This design was run with modified .lib files in place of the original ASAP7 PDK's. Gate delays, capacitances and power were changed (see the excerpt below), so these are not the results of the original ASAP7. The PDK's .lef, .gds and wire RC files are unchanged.

$ cat config.mk
export PLATFORM = asap7
export DESIGN_NAME = uart_tx_buf
export DESIGN_NICKNAME = d
export VERILOG_FILES = /design/src/rtl/uart_tx_buf.sv
export SDC_FILE = /design/constraint.sdc
export NUM_CORES = 1
export LEC_CHECK = 0
export BC_NLDM_LIB_FILES = /design/modified/asap7sc7p5t_AO_RVT_FF_nldm_211120.lib /design/modified/asap7sc7p5t_INVBUF_RVT_FF_nldm_220122.lib /design/modified/asap7sc7p5t_OA_RVT_FF_nldm_211120.lib /design/modified/asap7sc7p5t_SIMPLE_RVT_FF_nldm_211120.lib /design/modified/asap7sc7p5t_SEQ_RVT_FF_nldm_220123.lib
export BUFFER_PORTS_ARGS = -buffer_cell BUFx3_ASAP7_75t_R
export CAP_MARGIN = 10
export CORE_AREA = 3 3 19.8 15.8
export CORNER = BC
export DETAILED_ROUTE_END_ITERATION = 6
export DIE_AREA = 0 0 22.8 18.8
export PLACE_DENSITY = 0.95
export SYNTH_ARGS = -nofsm -noshare
export SYNTH_HDL_FRONTEND = slang
export SYNTH_SLANG_ARGS = --single-unit
$ cat constraint.sdc
# times in ps, capacitances in fF
create_clock -name clk -period 600 [get_ports clk]
set_clock_uncertainty 15 [all_clocks]
set_input_delay 90 -clock clk [delete_from_list [all_inputs] [get_ports clk]]
set_output_delay 90 -clock clk [all_outputs]
set_load 10 [all_outputs]
$ cat src/rtl/uart_tx_buf.sv
// Buffered UART transmitter: byte FIFO feeding an 8N1 LSB-first serialiser with per-frame baud select.
// Define UART_TX_PARITY_EN to insert an even-parity bit between the data bits and the stop bit.
`timescale 1ns/1ps
module uart_tx_buf #(
    parameter int unsigned DEPTH = 16,
    parameter int unsigned AW    = 4
) (
    input  logic        clk,
    input  logic        rst,
    input  logic [3:0]  mode,
    input  logic        wr_en,
    input  logic [7:0]  wr_data,
    output logic        full,
    output logic        empty,
    output logic [AW:0] count,
    output logic        overflow,
    output logic        miso,
    output logic        busy,
    output logic        wok
);

    typedef enum logic [2:0] {
        StIdle,
        StStart,
        StData,
`ifdef UART_TX_PARITY_EN
        StParity,
`endif
        StStop
    } state_e;

    logic [7:0]    mem_q [DEPTH];
    logic [AW-1:0] wptr_q, rptr_q;
    logic [AW:0]   count_q, count_d;
    logic          full_q, empty_q, overflow_q;
    logic          push, pop;

    state_e        state_q, state_d;
    logic [2:0]    bit_idx_q;
    logic [12:0]   cnt_q, div_q, div_sel;
    logic [7:0]    shift_q;
    logic          par_q;
    logic          bit_done;

    // Acceptance is judged on the registered full flag, so a pop in the same cycle cannot rescue it.
    assign push     = wr_en && !full_q;
    assign bit_done = (cnt_q == div_q - 13'd1);

    assign full     = full_q;
    assign empty    = empty_q;
    assign count    = count_q;
    assign overflow = overflow_q;

    always_comb begin
        case (mode)
            4'd1:    div_sel = 13'd2604;
            4'd2:    div_sel = 13'd1302;
            4'd3:    div_sel = 13'd868;
            4'd4:    div_sel = 13'd434;
            default: div_sel = 13'd5208;
        endcase
    end

    always_ff @(posedge clk) begin
        if (push) begin
            mem_q[wptr_q] <= wr_data;
        end
    end

    always_comb begin
        count_d = count_q;
        if (push && !pop) begin
            count_d = count_q + (AW+1)'(1);
        end else if (pop && !push) begin
            count_d = count_q - (AW+1)'(1);
        end
    end

    always_ff @(posedge clk or posedge rst) begin
        if (rst) begin
            wptr_q     <= '0;
            rptr_q     <= '0;
            count_q    <= '0;
            full_q     <= 1'b0;
            empty_q    <= 1'b1;
            overflow_q <= 1'b0;
        end else begin
            if (push) begin
                wptr_q <= wptr_q + AW'(1);
            end
            if (pop) begin
                rptr_q <= rptr_q + AW'(1);
            end
            count_q <= count_d;
            full_q  <= (count_d == (AW+1)'(DEPTH));
            empty_q <= (count_d == '0);
            if (wr_en && full_q) begin
                overflow_q <= 1'b1;
            end
        end
    end

    // State register and per-frame datapath.
    always_ff @(posedge clk or posedge rst) begin
        if (rst) begin
            state_q   <= StIdle;
            bit_idx_q <= '0;
            cnt_q     <= '0;
            div_q     <= 13'd5208;
            shift_q   <= '0;
            par_q     <= 1'b0;
        end else begin
            state_q <= state_d;
            if (pop) begin
                shift_q   <= mem_q[rptr_q];
                par_q     <= ^mem_q[rptr_q];
                div_q     <= div_sel;
                cnt_q     <= '0;
                bit_idx_q <= '0;
            end else if (state_q != StIdle) begin
                if (bit_done) begin
                    cnt_q <= '0;
                    if (state_q == StData) begin
                        shift_q   <= shift_q >> 1;
                        bit_idx_q <= bit_idx_q + 3'd1;
                    end
                end else begin
                    cnt_q <= cnt_q + 13'd1;
                end
            end
        end
    end

    always_comb begin
        state_d = state_q;
        pop     = 1'b0;
        unique case (state_q)
            StIdle: begin
                if (!empty_q) begin
                    pop     = 1'b1;
                    state_d = StStart;
                end
            end
            StStart: begin
                if (bit_done) state_d = StData;
            end
            StData: begin
                if (bit_done && bit_idx_q == 3'd7) begin
`ifdef UART_TX_PARITY_EN
                    state_d = StParity;
`else
                    state_d = StStop;
`endif
                end
            end
`ifdef UART_TX_PARITY_EN
            StParity: begin
                if (bit_done) state_d = StStop;
            end
`endif
            StStop: begin
                // Chain straight into the next start bit so queued bytes stream with no idle gap.
                if (bit_done) begin
                    if (!empty_q) begin
                        pop     = 1'b1;
                        state_d = StStart;
                    end else begin
                        state_d = StIdle;
                    end
                end
            end
            default: state_d = StIdle;
        endcase
    end

    always_comb begin
        miso = 1'b1;
        busy = (state_q != StIdle);
        wok  = 1'b0;
        unique case (state_q)
            StIdle:   miso = 1'b1;
            StStart:  miso = 1'b0;
            StData:   miso = shift_q[0];
`ifdef UART_TX_PARITY_EN
            StParity: miso = par_q;
`endif
            StStop: begin
                miso = 1'b1;
                wok  = bit_done;
            end
            default:  miso = 1'b1;
        endcase
    end

`ifndef UART_TX_PARITY_EN
    logic unused_par;
    assign unused_par = par_q;
`endif

endmodule

$ cat asap7_excerpts/config.mk
# Excerpt of asap7/config.mk
# The design's config.mk overrides what is set with ?=.
export DONT_USE_CELLS          = *x1p*_ASAP7* *xp*_ASAP7*
export DONT_USE_CELLS          += SDF* ICG*
export IO_PLACER_H             ?= M4
export IO_PLACER_V             ?= M5
export MIN_ROUTING_LAYER       ?= M2
export MIN_CLK_ROUTING_LAYER   ?= M4
export MAX_ROUTING_LAYER       ?= M7
$ cat asap7_excerpts/tech.lef
# Excerpt of asap7/lef/asap7_tech_1x_201209.lef
LAYER M1
  TYPE ROUTING ;
  DIRECTION VERTICAL ;
  PITCH 0.036 ;
  WIDTH 0.018 ;
END M1
LAYER M2
  TYPE ROUTING ;
  DIRECTION HORIZONTAL ;
  WIDTH 0.018 ;
  PITCH 0.045 0.036 ;
END M2
LAYER M3
  TYPE ROUTING ;
  DIRECTION VERTICAL ;
  PITCH 0.036 ;
  WIDTH 0.018 ;
END M3
LAYER M4
  TYPE ROUTING ;
  DIRECTION HORIZONTAL ;
  PITCH 0.048 ;
  WIDTH 0.024 ;
END M4
LAYER M5
  TYPE ROUTING ;
  DIRECTION VERTICAL ;
  PITCH 0.048 ;
  WIDTH 0.024 ;
END M5
LAYER M6
  TYPE ROUTING ;
  DIRECTION HORIZONTAL ;
  PITCH 0.064 ;
  WIDTH 0.032 ;
END M6
LAYER M7
  TYPE ROUTING ;
  DIRECTION VERTICAL ;
  PITCH 0.064 ;
  WIDTH 0.032 ;
  TYPE ROUTING ;
  DIRECTION VERTICAL ;
END M7
# Excerpt of asap7/lef/asap7sc7p5t_28_R_1x_220121a.lef
SITE asap7sc7p5t
  CLASS CORE ;
  SIZE 0.054 BY 0.270 ;
END asap7sc7p5t
$ cat asap7_excerpts/setRC.tcl
# Excerpt of asap7/setRC.tcl
# Resistance in kohm and capacitance in fF, per um of wire. Final timing uses extracted values instead.
set_layer_rc -layer M2 -resistance 4.62311E-02 -capacitance 1.84542E-01
set_layer_rc -layer M3 -resistance 3.63251E-02 -capacitance 1.53955E-01
set_layer_rc -layer M4 -resistance 2.03083E-02 -capacitance 1.89434E-01
set_layer_rc -layer M5 -resistance 1.93005E-02 -capacitance 1.71593E-01
set_layer_rc -layer M6 -resistance 1.18619E-02 -capacitance 1.76146E-01
set_layer_rc -layer M7 -resistance 1.25311E-02 -capacitance 1.47030E-01
set_wire_rc -signal -resistance 3.23151E-02 -capacitance 1.73323E-01
set_wire_rc -clock -resistance 5.13971E-02 -capacitance 1.44549E-01
$ cat asap7_excerpts/modified/cells.lib
/* modified .lib: these are not the original PDK's values */
/* An excerpt, not the whole library; the values are the modified ones that the flow read. It holds,
   for a selection of cell families, the type with the most instances after synthesis. Some cells of
   the worst setup path after layout are included. Some of that path's arcs have their delay table,
   with only the index points near the path's slews and loads. Where several tables fit an arc's
   edges, the slowest sets its delay; tables that set no delay on this path are left out. Further
   tables are examples, with their first few index points only. Units and nominal conditions, the
   same in each file, are given once. Other cells, attributes and tables are omitted. */
/* /design/modified/asap7sc7p5t_AO_RVT_FF_nldm_211120.lib (modified) */
library (asap7sc7p5t_AO_RVT_FF_nldm_211120) {
  delay_model : table_lookup;
  capacitive_load_unit (1,ff);
  leakage_power_unit : "1pW";
  time_unit : "1ps";
  voltage_unit : "1V";
  input_threshold_pct_fall : 50;
  input_threshold_pct_rise : 50;
  nom_voltage : 0.77;
  output_threshold_pct_fall : 50;
  output_threshold_pct_rise : 50;
  slew_lower_threshold_pct_fall : 10;
  slew_lower_threshold_pct_rise : 10;
  slew_upper_threshold_pct_fall : 90;
  slew_upper_threshold_pct_rise : 90;
  lu_table_template (delay_template_7x7_x1) {
    variable_1 : input_net_transition;
    variable_2 : total_output_net_capacitance;
  }
  power_lut_template (power_template_7x7_x1) {
    variable_1 : input_transition_time;
    variable_2 : total_output_net_capacitance;
  }
  cell (AO21x1_ASAP7_75t_R) {
    area : 0.08748;
    leakage_power () {
      value : 81.1949;
    }
    pin (Y) {
      direction : output;
      function : "(A1 * A2) + (B)";
      timing () {
        related_pin : "A1";
        timing_sense : positive_unate;
        timing_type : combinational;
        cell_rise (delay_template_7x7_x1) {
          index_1 ("5, 10, 20");
          index_2 ("0.72, 1.44");
          values ( \
            "7.75246, 9.18263", \
            "8.30447, 9.73696", \
            "9.21841, 10.6771" \
          );
        }
      }
      internal_power () {
        related_pin : "B";
        when : "(!A1 * !A2)";
        rise_power (power_template_7x7_x1) {
          index_1 ("5, 10");
          index_2 ("0.72, 1.44, 2.88");
          values ( \
            "0.0747378, 0.0782538, 0.081303", \
            "0.0711492, 0.0740424, 0.0771984" \
          );
        }
      }
    }
    pin (A1) {
      direction : input;
      capacitance : 0.682009;
    }
    pin (A2) {
      direction : input;
      capacitance : 0.69759;
    }
    pin (B) {
      direction : input;
      capacitance : 0.697909;
    }
  }
}
/* /design/modified/asap7sc7p5t_INVBUF_RVT_FF_nldm_220122.lib (modified) */
library (asap7sc7p5t_INVBUF_RVT_FF_nldm_211120) {
  lu_table_template (delay_template_7x7_x1) {
    variable_1 : input_net_transition;
    variable_2 : total_output_net_capacitance;
  }
  cell (BUFx2_ASAP7_75t_R) {
    area : 0.0729;
    leakage_power () {
      value : 65.2339;
    }
    pin (Y) {
      direction : output;
      function : "A";
    }
    pin (A) {
      direction : input;
      capacitance : 0.652057;
    }
  }
  cell (BUFx3_ASAP7_75t_R) {
    area : 0.08748;
    pin (Y) {
      direction : output;
      function : "A";
      timing () {
        related_pin : "A";
        timing_sense : positive_unate;
        timing_type : combinational;
        cell_rise (delay_template_7x7_x1) {
          index_1 ("10, 20");
          index_2 ("2.88, 5.76, 11.52");
          values ( \
            "7.83213, 9.36213, 12.1749", \
            "9.27235, 10.809, 13.599" \
          );
        }
      }
    }
    pin (A) {
      direction : input;
      capacitance : 0.78367;
    }
  }
  cell (INVx1_ASAP7_75t_R) {
    area : 0.04374;
    leakage_power () {
      value : 34.8993;
    }
    pin (Y) {
      direction : output;
      function : "!A";
      timing () {
        related_pin : "A";
        timing_sense : negative_unate;
        timing_type : combinational;
        cell_rise (delay_template_7x7_x1) {
          index_1 ("5, 10, 20");
          index_2 ("0.72, 1.44");
          values ( \
            "4.37585, 6.03971", \
            "5.62111, 7.45655", \
            "7.38339, 9.82141" \
          );
        }
      }
    }
    pin (A) {
      direction : input;
      capacitance : 0.69739;
    }
  }
}
/* /design/modified/asap7sc7p5t_OA_RVT_FF_nldm_211120.lib (modified) */
library (asap7sc7p5t_OA_RVT_FF_nldm_211120) {
  lu_table_template (delay_template_7x7_x1) {
    variable_1 : input_net_transition;
    variable_2 : total_output_net_capacitance;
  }
  cell (OA21x2_ASAP7_75t_R) {
    area : 0.10206;
    leakage_power () {
      value : 105.37;
    }
    pin (Y) {
      direction : output;
      function : "(A1 * B) + (A2 * B)";
      timing () {
        related_pin : "A1";
        timing_sense : positive_unate;
        timing_type : combinational;
        cell_rise (delay_template_7x7_x1) {
          index_1 ("5, 10");
          index_2 ("1.44, 2.88, 5.76");
          values ( \
            "14.3599, 16.6833, 20.6631", \
            "15.7017, 18.0256, 22.0023" \
          );
        }
      }
    }
    pin (A1) {
      direction : input;
      capacitance : 0.649275;
    }
    pin (A2) {
      direction : input;
      capacitance : 0.680915;
    }
    pin (B) {
      direction : input;
      capacitance : 0.668137;
    }
  }
}
/* /design/modified/asap7sc7p5t_SIMPLE_RVT_FF_nldm_211120.lib (modified) */
library (asap7sc7p5t_SIMPLE_RVT_FF_nldm_250407) {
  lu_table_template (delay_template_7x7) {
    variable_1 : input_net_transition;
    variable_2 : total_output_net_capacitance;
  }
  power_lut_template (power_template_7x7) {
    variable_1 : input_transition_time;
    variable_2 : total_output_net_capacitance;
  }
  cell (AND2x2_ASAP7_75t_R) {
    area : 0.08748;
    cell_leakage_power : 87.7339;
    leakage_power () {
      value : 87.7339;
    }
    pin (Y) {
      direction : output;
      function : "(A * B)";
    }
    pin (A) {
      direction : input;
      capacitance : 0.475043;
    }
    pin (B) {
      direction : input;
      capacitance : 0.484689;
    }
  }
  cell (AND5x2_ASAP7_75t_R) {
    area : 0.2916;
    pin (Y) {
      direction : output;
      function : "(A * B * C * D * E)";
      timing () {
        related_pin : "D";
        timing_sense : positive_unate;
        timing_type : combinational;
        cell_rise (delay_template_7x7) {
          index_1 ("40, 80");
          index_2 ("5.76, 11.52");
          values ( \
            "36.2453, 44.3727", \
            "39.0146, 47.2782" \
          );
        }
      }
    }
    pin (A) {
      direction : input;
      capacitance : 0.912769;
    }
    pin (B) {
      direction : input;
      capacitance : 0.872424;
    }
    pin (C) {
      direction : input;
      capacitance : 0.899128;
    }
    pin (D) {
      direction : input;
      capacitance : 0.871156;
    }
    pin (E) {
      direction : input;
      capacitance : 0.861311;
    }
  }
  cell (NAND2x1_ASAP7_75t_R) {
    area : 0.08748;
    cell_leakage_power : 81.0553;
    leakage_power () {
      value : 81.0553;
    }
    pin (Y) {
      direction : output;
      function : "(!A) + (!B)";
      timing () {
        related_pin : "A";
        timing_sense : negative_unate;
        timing_type : combinational;
        cell_rise (delay_template_7x7) {
          index_1 ("5, 10, 20");
          index_2 ("0.72, 1.44, 2.88");
          values ( \
            "5.81621, 7.3179, 10.237", \
            "7.04549, 8.55615, 11.4951", \
            "9.22072, 11.0182, 14.073" \
          );
        }
      }
      internal_power () {
        related_pin : "B";
        rise_power (power_template_7x7) {
          index_1 ("5, 10");
          index_2 ("0.72, 1.44");
          values ( \
            "0.243452, 0.266172", \
            "0.222043, 0.241755" \
          );
        }
      }
    }
    pin (A) {
      direction : input;
      capacitance : 0.917133;
    }
    pin (B) {
      direction : input;
      capacitance : 0.918467;
    }
  }
  cell (NOR2x1_ASAP7_75t_R) {
    area : 0.08748;
    cell_leakage_power : 42.2031;
    leakage_power () {
      value : 42.2031;
    }
    pin (Y) {
      direction : output;
      function : "(!A * !B)";
      timing () {
        related_pin : "A";
        timing_sense : negative_unate;
        timing_type : combinational;
        cell_rise (delay_template_7x7) {
          index_1 ("5, 10, 20");
          index_2 ("0.72, 1.44, 2.88");
          values ( \
            "3.77544, 4.82658, 6.88248", \
            "4.45359, 5.53828, 7.60447", \
            "5.32726, 6.62052, 8.91638" \
          );
        }
      }
    }
    pin (A) {
      direction : input;
      capacitance : 0.882446;
    }
    pin (B) {
      direction : input;
      capacitance : 0.894394;
    }
  }
  cell (OR3x1_ASAP7_75t_R) {
    area : 0.08748;
    cell_leakage_power : 74.2628;
    leakage_power () {
      value : 74.2628;
    }
    pin (Y) {
      direction : output;
      function : "(A) + (B) + (C)";
      timing () {
        related_pin : "A";
        timing_sense : positive_unate;
        timing_type : combinational;
        cell_rise (delay_template_7x7) {
          index_1 ("5, 10");
          index_2 ("0.72, 1.44");
          values ( \
            "6.59045, 7.96363", \
            "7.51885, 8.89376" \
          );
        }
      }
    }
    pin (A) {
      direction : input;
      capacitance : 0.627547;
    }
    pin (B) {
      direction : input;
      capacitance : 0.58866;
    }
    pin (C) {
      direction : input;
      capacitance : 0.620417;
    }
  }
  cell (TIEHIx1_ASAP7_75t_R) {
    area : 0.04374;
    cell_leakage_power : 0.78701;
    leakage_power () {
      value : 0.78701;
    }
    pin (H) {
      direction : output;
      function : "1";
    }
  }
  cell (XNOR2x1_ASAP7_75t_R) {
    area : 0.17496;
    pin (Y) {
      direction : output;
      function : "(A * B) + (!A * !B)";
      timing () {
        related_pin : "B";
        timing_sense : positive_unate;
        timing_type : combinational;
        when : "A";
        cell_rise (delay_template_7x7) {
          index_1 ("5, 10, 20, 40");
          index_2 ("0.72, 1.44, 2.88");
          values ( \
            "12.0306, 13.2453, 15.3074", \
            "12.8079, 14.0188, 16.0842", \
            "14.2544, 15.4782, 17.5598", \
            "16.3965, 17.6437, 19.7689" \
          );
        }
      }
    }
    pin (A) {
      direction : input;
      capacitance : 1.32816;
    }
    pin (B) {
      direction : input;
      capacitance : 1.3424;
    }
  }
  cell (XNOR2x2_ASAP7_75t_R) {
    area : 0.16038;
    cell_leakage_power : 174.432;
    leakage_power () {
      value : 174.432;
    }
    pin (Y) {
      direction : output;
      function : "(A * B) + (!A * !B)";
    }
    pin (A) {
      direction : input;
      capacitance : 0.85497;
    }
    pin (B) {
      direction : input;
      capacitance : 0.801329;
    }
  }
}
/* /design/modified/asap7sc7p5t_SEQ_RVT_FF_nldm_220123.lib (modified) */
library (asap7sc7p5t_SEQ_RVT_FF_nldm_220123) {
  lu_table_template (delay_template_7x7) {
    variable_1 : input_net_transition;
    variable_2 : total_output_net_capacitance;
  }
  power_lut_template (passive_power_template_7x1) {
    variable_1 : input_transition_time;
  }
  cell (DFFASRHQNx1_ASAP7_75t_R) {
    area : 0.37908;
    pin (QN) {
      direction : output;
      function : "IQN";
      timing () {
        related_pin : "CLK";
        timing_sense : non_unate;
        timing_type : rising_edge;
        cell_rise (delay_template_7x7) {
          index_1 ("5, 10");
          index_2 ("5.76, 11.52");
          values ( \
            "52.6244, 68.0996", \
            "54.0588, 69.5688" \
          );
        }
      }
    }
    pin (CLK) {
      direction : input;
      capacitance : 0.493089;
    }
    pin (D) {
      direction : input;
      capacitance : 0.61096;
    }
    pin (RESETN) {
      direction : input;
      capacitance : 0.786851;
    }
    pin (SETN) {
      direction : input;
      capacitance : 1.14117;
    }
    ff (IQN,IQNN) {
      clear : "!SETN";
      clocked_on : "CLK";
      next_state : "!D";
      preset : "!RESETN";
    }
  }
  cell (DFFHQNx1_ASAP7_75t_R) {
    area : 0.2916;
    leakage_power () {
      value : 140.149;
    }
    pin (QN) {
      direction : output;
      function : "IQN";
    }
    pin (CLK) {
      direction : input;
      capacitance : 0.51157;
      internal_power () {
        when : "(!D * !QN)";
        fall_power (passive_power_template_7x1) {
          index_1 ("5, 10");
          values ( \
            "0.642345, 0.63716" \
          );
        }
      }
    }
    pin (D) {
      direction : input;
      capacitance : 0.608923;
    }
    ff (IQN,IQNN) {
      clocked_on : "CLK";
      next_state : "!D";
    }
  }
}
(results with the modified .lib)
# Word level (Yosys, flattened, before mapping)
# Memories as Yosys holds them, arrays and structs flattened.
# Cells that the tools add are included.
# word_totals
n_memories	1
inputBits	15
out_inout_bits	11
mem_bits_rw	128
reg_bits	56
# classes
muxes	27
reduce_logical	16
n_eq_ne	14
n_addsub	7
# mem_list
memory	words	width	read_ports	rd_ports_with_merged_regs	wr	line	text
mem_q	16	8	1	0	1	32	logic [7:0] mem_q [DEPTH];
# ops
op	n
13-bit case mux with 4 select lines	1
13-bit 2-to-1 mux	3
8-bit 2-to-1 mux	4
3-bit 2-to-1 mux	8
13-bit by 1-bit adder with 13-bit output, second input constant	1
13-bit equality test	1
13-bit by 1-bit subtractor with 13-bit output, second input constant	1
3-bit case mux with 4 select lines	1
5-bit 2-to-1 mux	2
4-bit by 1-bit adder with 4-bit output, second input constant	2
4-bit by 2-bit equality test with 1-bit output, second input constant	2
3-bit by 2-bit equality test with 1-bit output, second input constant	2
1-bit 2-to-1 mux	6
2-bit inequality test, second input constant	3
2-bit nonzero test	3
5-bit by 1-bit adder with 5-bit output, second input constant	1
5-bit equality test, second input constant	1
1-bit logical AND	5
5-bit zero test	1
5-bit by 1-bit subtractor with 5-bit output, second input constant	1
4-bit by 1-bit equality test with 1-bit output, second input constant	1
4-bit by 3-bit equality test with 1-bit output, second input constant	1
1-bit case mux with 2 select lines	2
4-bit AND reduction	1
8 further kinds	10

# Longest topological paths before layout
# depth
depth_word	8
ltp_mapped	10
depth_no_buf	8

# Least setup slack after synthesis
# No wires, ideal clock.
# synth_timing
path_kind	register to output
from	register div_q[4]
to	output wok
required_time_ps	495.0
arrival_ps	200.8
path_stages_with_launch	6
setup_slack_ps	294.2
n_path_buf	0
cell_sequence	DFFASRHQNx1 -> AND4x2 -> AND5x2 -> XNOR2x1 -> AND4x2 -> AND5x1
# synth_between
elab_chain_len	3
# synth_rtl
element	line	text
start, declared	40	logic [12:0] cnt_q, div_q, div_sel;
start signal, assigned	117	div_q <= div_sel;
13-bit by 1-bit subtractor with 13-bit output	47	assign bit_done = (cnt_q == div_q - 13'd1);
13-bit equality test	47	
1-bit 2-to-1 mux	180	unique case (state_q)
end, declared	19	output logic wok
# No other way between the ends.

# Worst setup path in the final report
# layout_timing
from	register div_q[1]
to	output wok
# The elaborated chain is that of the path after synthesis.

# Cells and area after synthesis, for the excerpt's cell types
# synth_cell_usage
lib_cell	n	area_um2
AO21x1	133	11.635
DFFHQNx1	128	37.325
NAND2x1	104	9.098
OA21x2	86	8.777
INVx1	80	3.499
NOR2x1	71	6.211
BUFx2	69	5.030
DFFASRHQNx1	54	20.470
AND2x2	54	4.724
OR3x1	40	3.499
XNOR2x2	23	3.689
AND5x2	2	0.583
XNOR2x1	2	0.350
TIEHIx1	1	0.044
other types (21)	184	21.506
total	1031	136.440

# Slew, load and delay along the final worst setup path
# Extracted parasitics: loads include the wires, and delays are computed at the effective capacitance, not at the whole load.
# layout_path_start
path_kind	register to output
launch_clock_arrival_ps	34.2
# layout_arcs
lib_cell	arc	edges	wire_delay_in_ps	input_slew_ps	fanout	output_load_fF	arc_delay_ps
DFFASRHQNx1	CLK->QN	rise->rise	0.0	8.3	7	5.92	53.8
AND3x1	A->Y	rise->rise	0.3	42.9	9	8.24	40.2
AND5x2	D->Y	rise->rise	0.6	48.9	2	2.57	32.3
XNOR2x1	B->Y	rise->rise	0.2	13.9	1	0.72	13.4
AND4x2	D->Y	rise->rise	0.1	9.5	5	4.11	28.7
AND5x1	D->Y	rise->rise	0.2	18.4	1	0.89	27.9
BUFx3	A->Y	rise->rise	0.1	11.7	1	10.34	10.9
# layout_capture
arrival_ps	244.5
required_time_ps	495.0
setup_slack_ps	250.5

(results with the modified .lib)
==> results.md <==
- Critical Path RT: 495 ps
- Die Ht: 18.8 um
- Initial DRC Count: 287
- Crit. End Element: output port
- RSZ-0062 raised after global routing: false
- Register area share after synthesis: 42.4%
- Setup TNS: 0 ps
- Clock root cell: BUFx4
- Core Util, Final: 69.5%
- Largest net degree at the start of global routing: 65
- Comb power frac: 38.7%
- Skew-Pair Late Insertion Delay: 35 ps
- Final Critical Period: 349 ps
- Vias/cell: 8.01
- Starting Density: 65.6%
- Internal power: 1.21 mW
- Peak supply drop: 4.30 mV
- Complex-gate fraction of the synthesized area: 23.2%
- IO buf count: 25
- Leakage power: 82.3 nW
- Worst EP arrival: 244 ps
- Max-Cap Viols: 0
- Combinational family with the most area after synthesis: simple AND/OR/NAND/NOR gates
- Worst-path clk slew: 8 ps
- Slew @ Worst Pin: 193 ps
- Nets@finish: 1,078
- GRT Residual Overflow: 0
- Max incr delay on CP: 54 ps
- Fmax achieved: 2860 MHz
- Layout cell share with drive strength beyond 1: 27.2%
- First-pass GRT wire length: 4.25 mm
- Ports: 26
- CTS buffer count: 17
- DRC Markers: 0
- Post-DP HPWL: 1.80 mm
- P_sw: 0.812 mW
- Core area: 208 um^2
- Max-slew violations: 0
- Syn Area/Cell: 0.132 um^2
- Gate Count Post-Synth: 1,031
- GR Util All Layers: 7.57%
- TritonRoute pass-1 iters: 4
- Ant diodes: 0
- Fill cells: 991
- Vias: 9,361
- CTS tree: built
- Power per cell area: 14,000 mW/mm^2
- Startpoint Class: register
- Cell Rows: 46
- Area delta synth->final: 5.93%
- H-Tree Depth: 4
- Critical path peak fanout: 9
- Die ar.: 429 um^2
- Vias in the first global route: 8,350
- DR WL/cell: 2.30 um
- Total power draw: 2.03 mW
- XOR/XNOR Fraction of Synth Area: 4.49%
- Synth warn: 1
- Switching Fraction: 40.1%
- Clk buf depth: 2
- Final Routed Wirelength: 2.69 mm
- Synth unique cells: 35
- Register area: 57.8 um^2
- Final hold violations: 0
- CP Class: register to output port
- Area of the multi-input gates: 70.1 um^2
- CP max stage cell: DFFASRHQNx1
- Resized cells post-CTS: 0
- Yosys reg bits: 182
- Final GP Congestion: 0.595
- Die W: 22.8 um
- Clock network fraction of total power: 17.6%
- Outcome: completed
- Adder-Cell Fraction of Synth Area: 0%
- Synth Cell Area: 136 um^2
- Sequential power share: 43.6%
- Fin crit share: 58.2%
- Post-CTS Setup Bufs: 0
- Max_slew headroom: 39.7%
- Antenna viol nets, final: 0
- Endpoints failing setup: 0
- Simple-gate share of the synthesized area: 23.7%
- Hold_buf cts: 0
- Worst min-delay path class: register to register
- Clock Sinks: 182
- Crit-path cells: AND3x1 -> AND5x2 -> XNOR2x1 -> AND4x2 -> AND5x1 -> BUFx3
==> power groups by stage <==
| stage | Combinational, mW | Sequential (mW) | Clock [mW] |
|---|---|---|---|
| global route | 0.823 | 0.896 | 0.371 |
| CTS | 0.778 | 0.884 | 0.358 |
| global placement | 0.759 | 0.885 | 0 |
| finish | 0.784 | 0.884 | 0.357 |
| detailed placement | 0.773 | 0.888 | 0 |
| floorplan | 0.723 | 0.850 | 0 |
==> stage by stage <==
stage	worst slack [ps]	area [um^2]	hold slack, ps	cells
after floorplan	294	139	15.6	1084
after global placement	291	139	16.4	1136
after detailed placement	286	139	16.5	1136
after CTS	252	145	16.7	1168
after global routing	245	145	17.8	1168
final	251	145	16.8	1168
==> cells by family after synthesis <==
kind of cell	after synthesis
buffers and inverters	149
other	1
XOR/XNOR	38
AND/OR/NAND/NOR	352
flip-flops	182
AO/OA/AOI/OAI	309
==> per-layer routing <==
metal  GRT usage (%)  part of all wire (%)  routed length, um  vias to the layer above
M1                 -                     -                  -                     3499
M2              17.7                    36                972                     5060
M3              14.5                    47               1270                      744
M4              3.08                    15                392                       56
M5              1.56                   1.9                 51                        2
M6                 0                  0.22                  6                        0
M7                 0                     0                  0                        -
==> cell usage after synthesis (all sizes together) <==
master	number	share of area [%]
NAND3	6	0.71
AND3	35	2.2
AOI221	3	0.45
XNOR2	25	3.0
OA211	43	3.7
OR4	7	0.52
OA31	1	0.16
AND5	7	0.85
DFFHQN	128	27
AO221	2	0.21
AND4	19	1.4
DFFASRHQN	54	15
NAND2	104	6.7
AOI211	2	0.26
AOI21	10	0.85
AO211	1	0.17
AO32	4	0.34
BUF	69	3.7
OR5	2	0.17
XOR2	13	1.5
OA21	86	6.4
NOR2	71	4.6
TIEHI	1	0.032
AO21	133	8.5
AND2	55	3.6
INV	80	2.6
AO22	3	0.29
AOI22	1	0.11
OR3	40	2.6
OR2	6	0.38
OAI21	20	1.7
==> sequential cells by signal (all words and copies together), names as in the netlist, 2 cells and up <==
signal / count
rptr_q: 4
wptr_q: 4
count: 5
div_q: 12
bit_idx_q: 3
shift_q: 8
cnt_q: 13
state_q: 2
mem_q: 128
==> worst paths after layout <==
path                                       startpoint  cells after the start  slack (ps)                    end
min in group asynchronous                         rst                      3          48   cnt_q[0]$_DFFE_PP0P_
worst max-delay path             div_q[1]$_DFFE_PP0P_                      6         251                    wok
worst max register to register   div_q[1]$_DFFE_PP0P_                      8         278     count[2]$_DFF_PP0_
worst min register to register  mem_q[5][5]$_DFFE_PP_                      1          17  mem_q[5][5]$_DFFE_PP_
worst min-delay path            mem_q[5][5]$_DFFE_PP_                      1          17  mem_q[5][5]$_DFFE_PP_
max in group asynchronous                         rst                      3         463        empty$_DFF_PP1_
==> cells in the final DEF, fill, tap and decap left out, drive strengths merged, types with 43 or more instances in the layout <==
cell type,count
AND2,55
OA211,43
INV,92
BUF,47
DFFASRHQN,54
NAND2,104
AO21,133
DFFHQN,128
TIEHI,54
NOR2,71
OA21,86
==> cell type report <==
| class | count | share of cell area (%) |
|---|---|---|
| inverters | 80 | 2.42 |
| tie cells | 54 | 1.63 |
| well taps | 92 | 1.86 |
| clock buffers | 18 | 2.55 |
| clock inverters | 14 | 1.31 |
| repair buffers | 29 | 1.76 |
| multi-input cells | 699 | 48.5 |
| flip-flops and latches | 182 | 40.0 |
==> worst max-delay path, delay by kind of cell (launching register included) <==
kind                      cells  cell delay [ps]
and+or+nand+nor               4              129
DFF                           1               54
xor gates and xnor gates      1               13
buffers and inverters         1               11
Note: power is estimated with default switching activity, not from simulation.
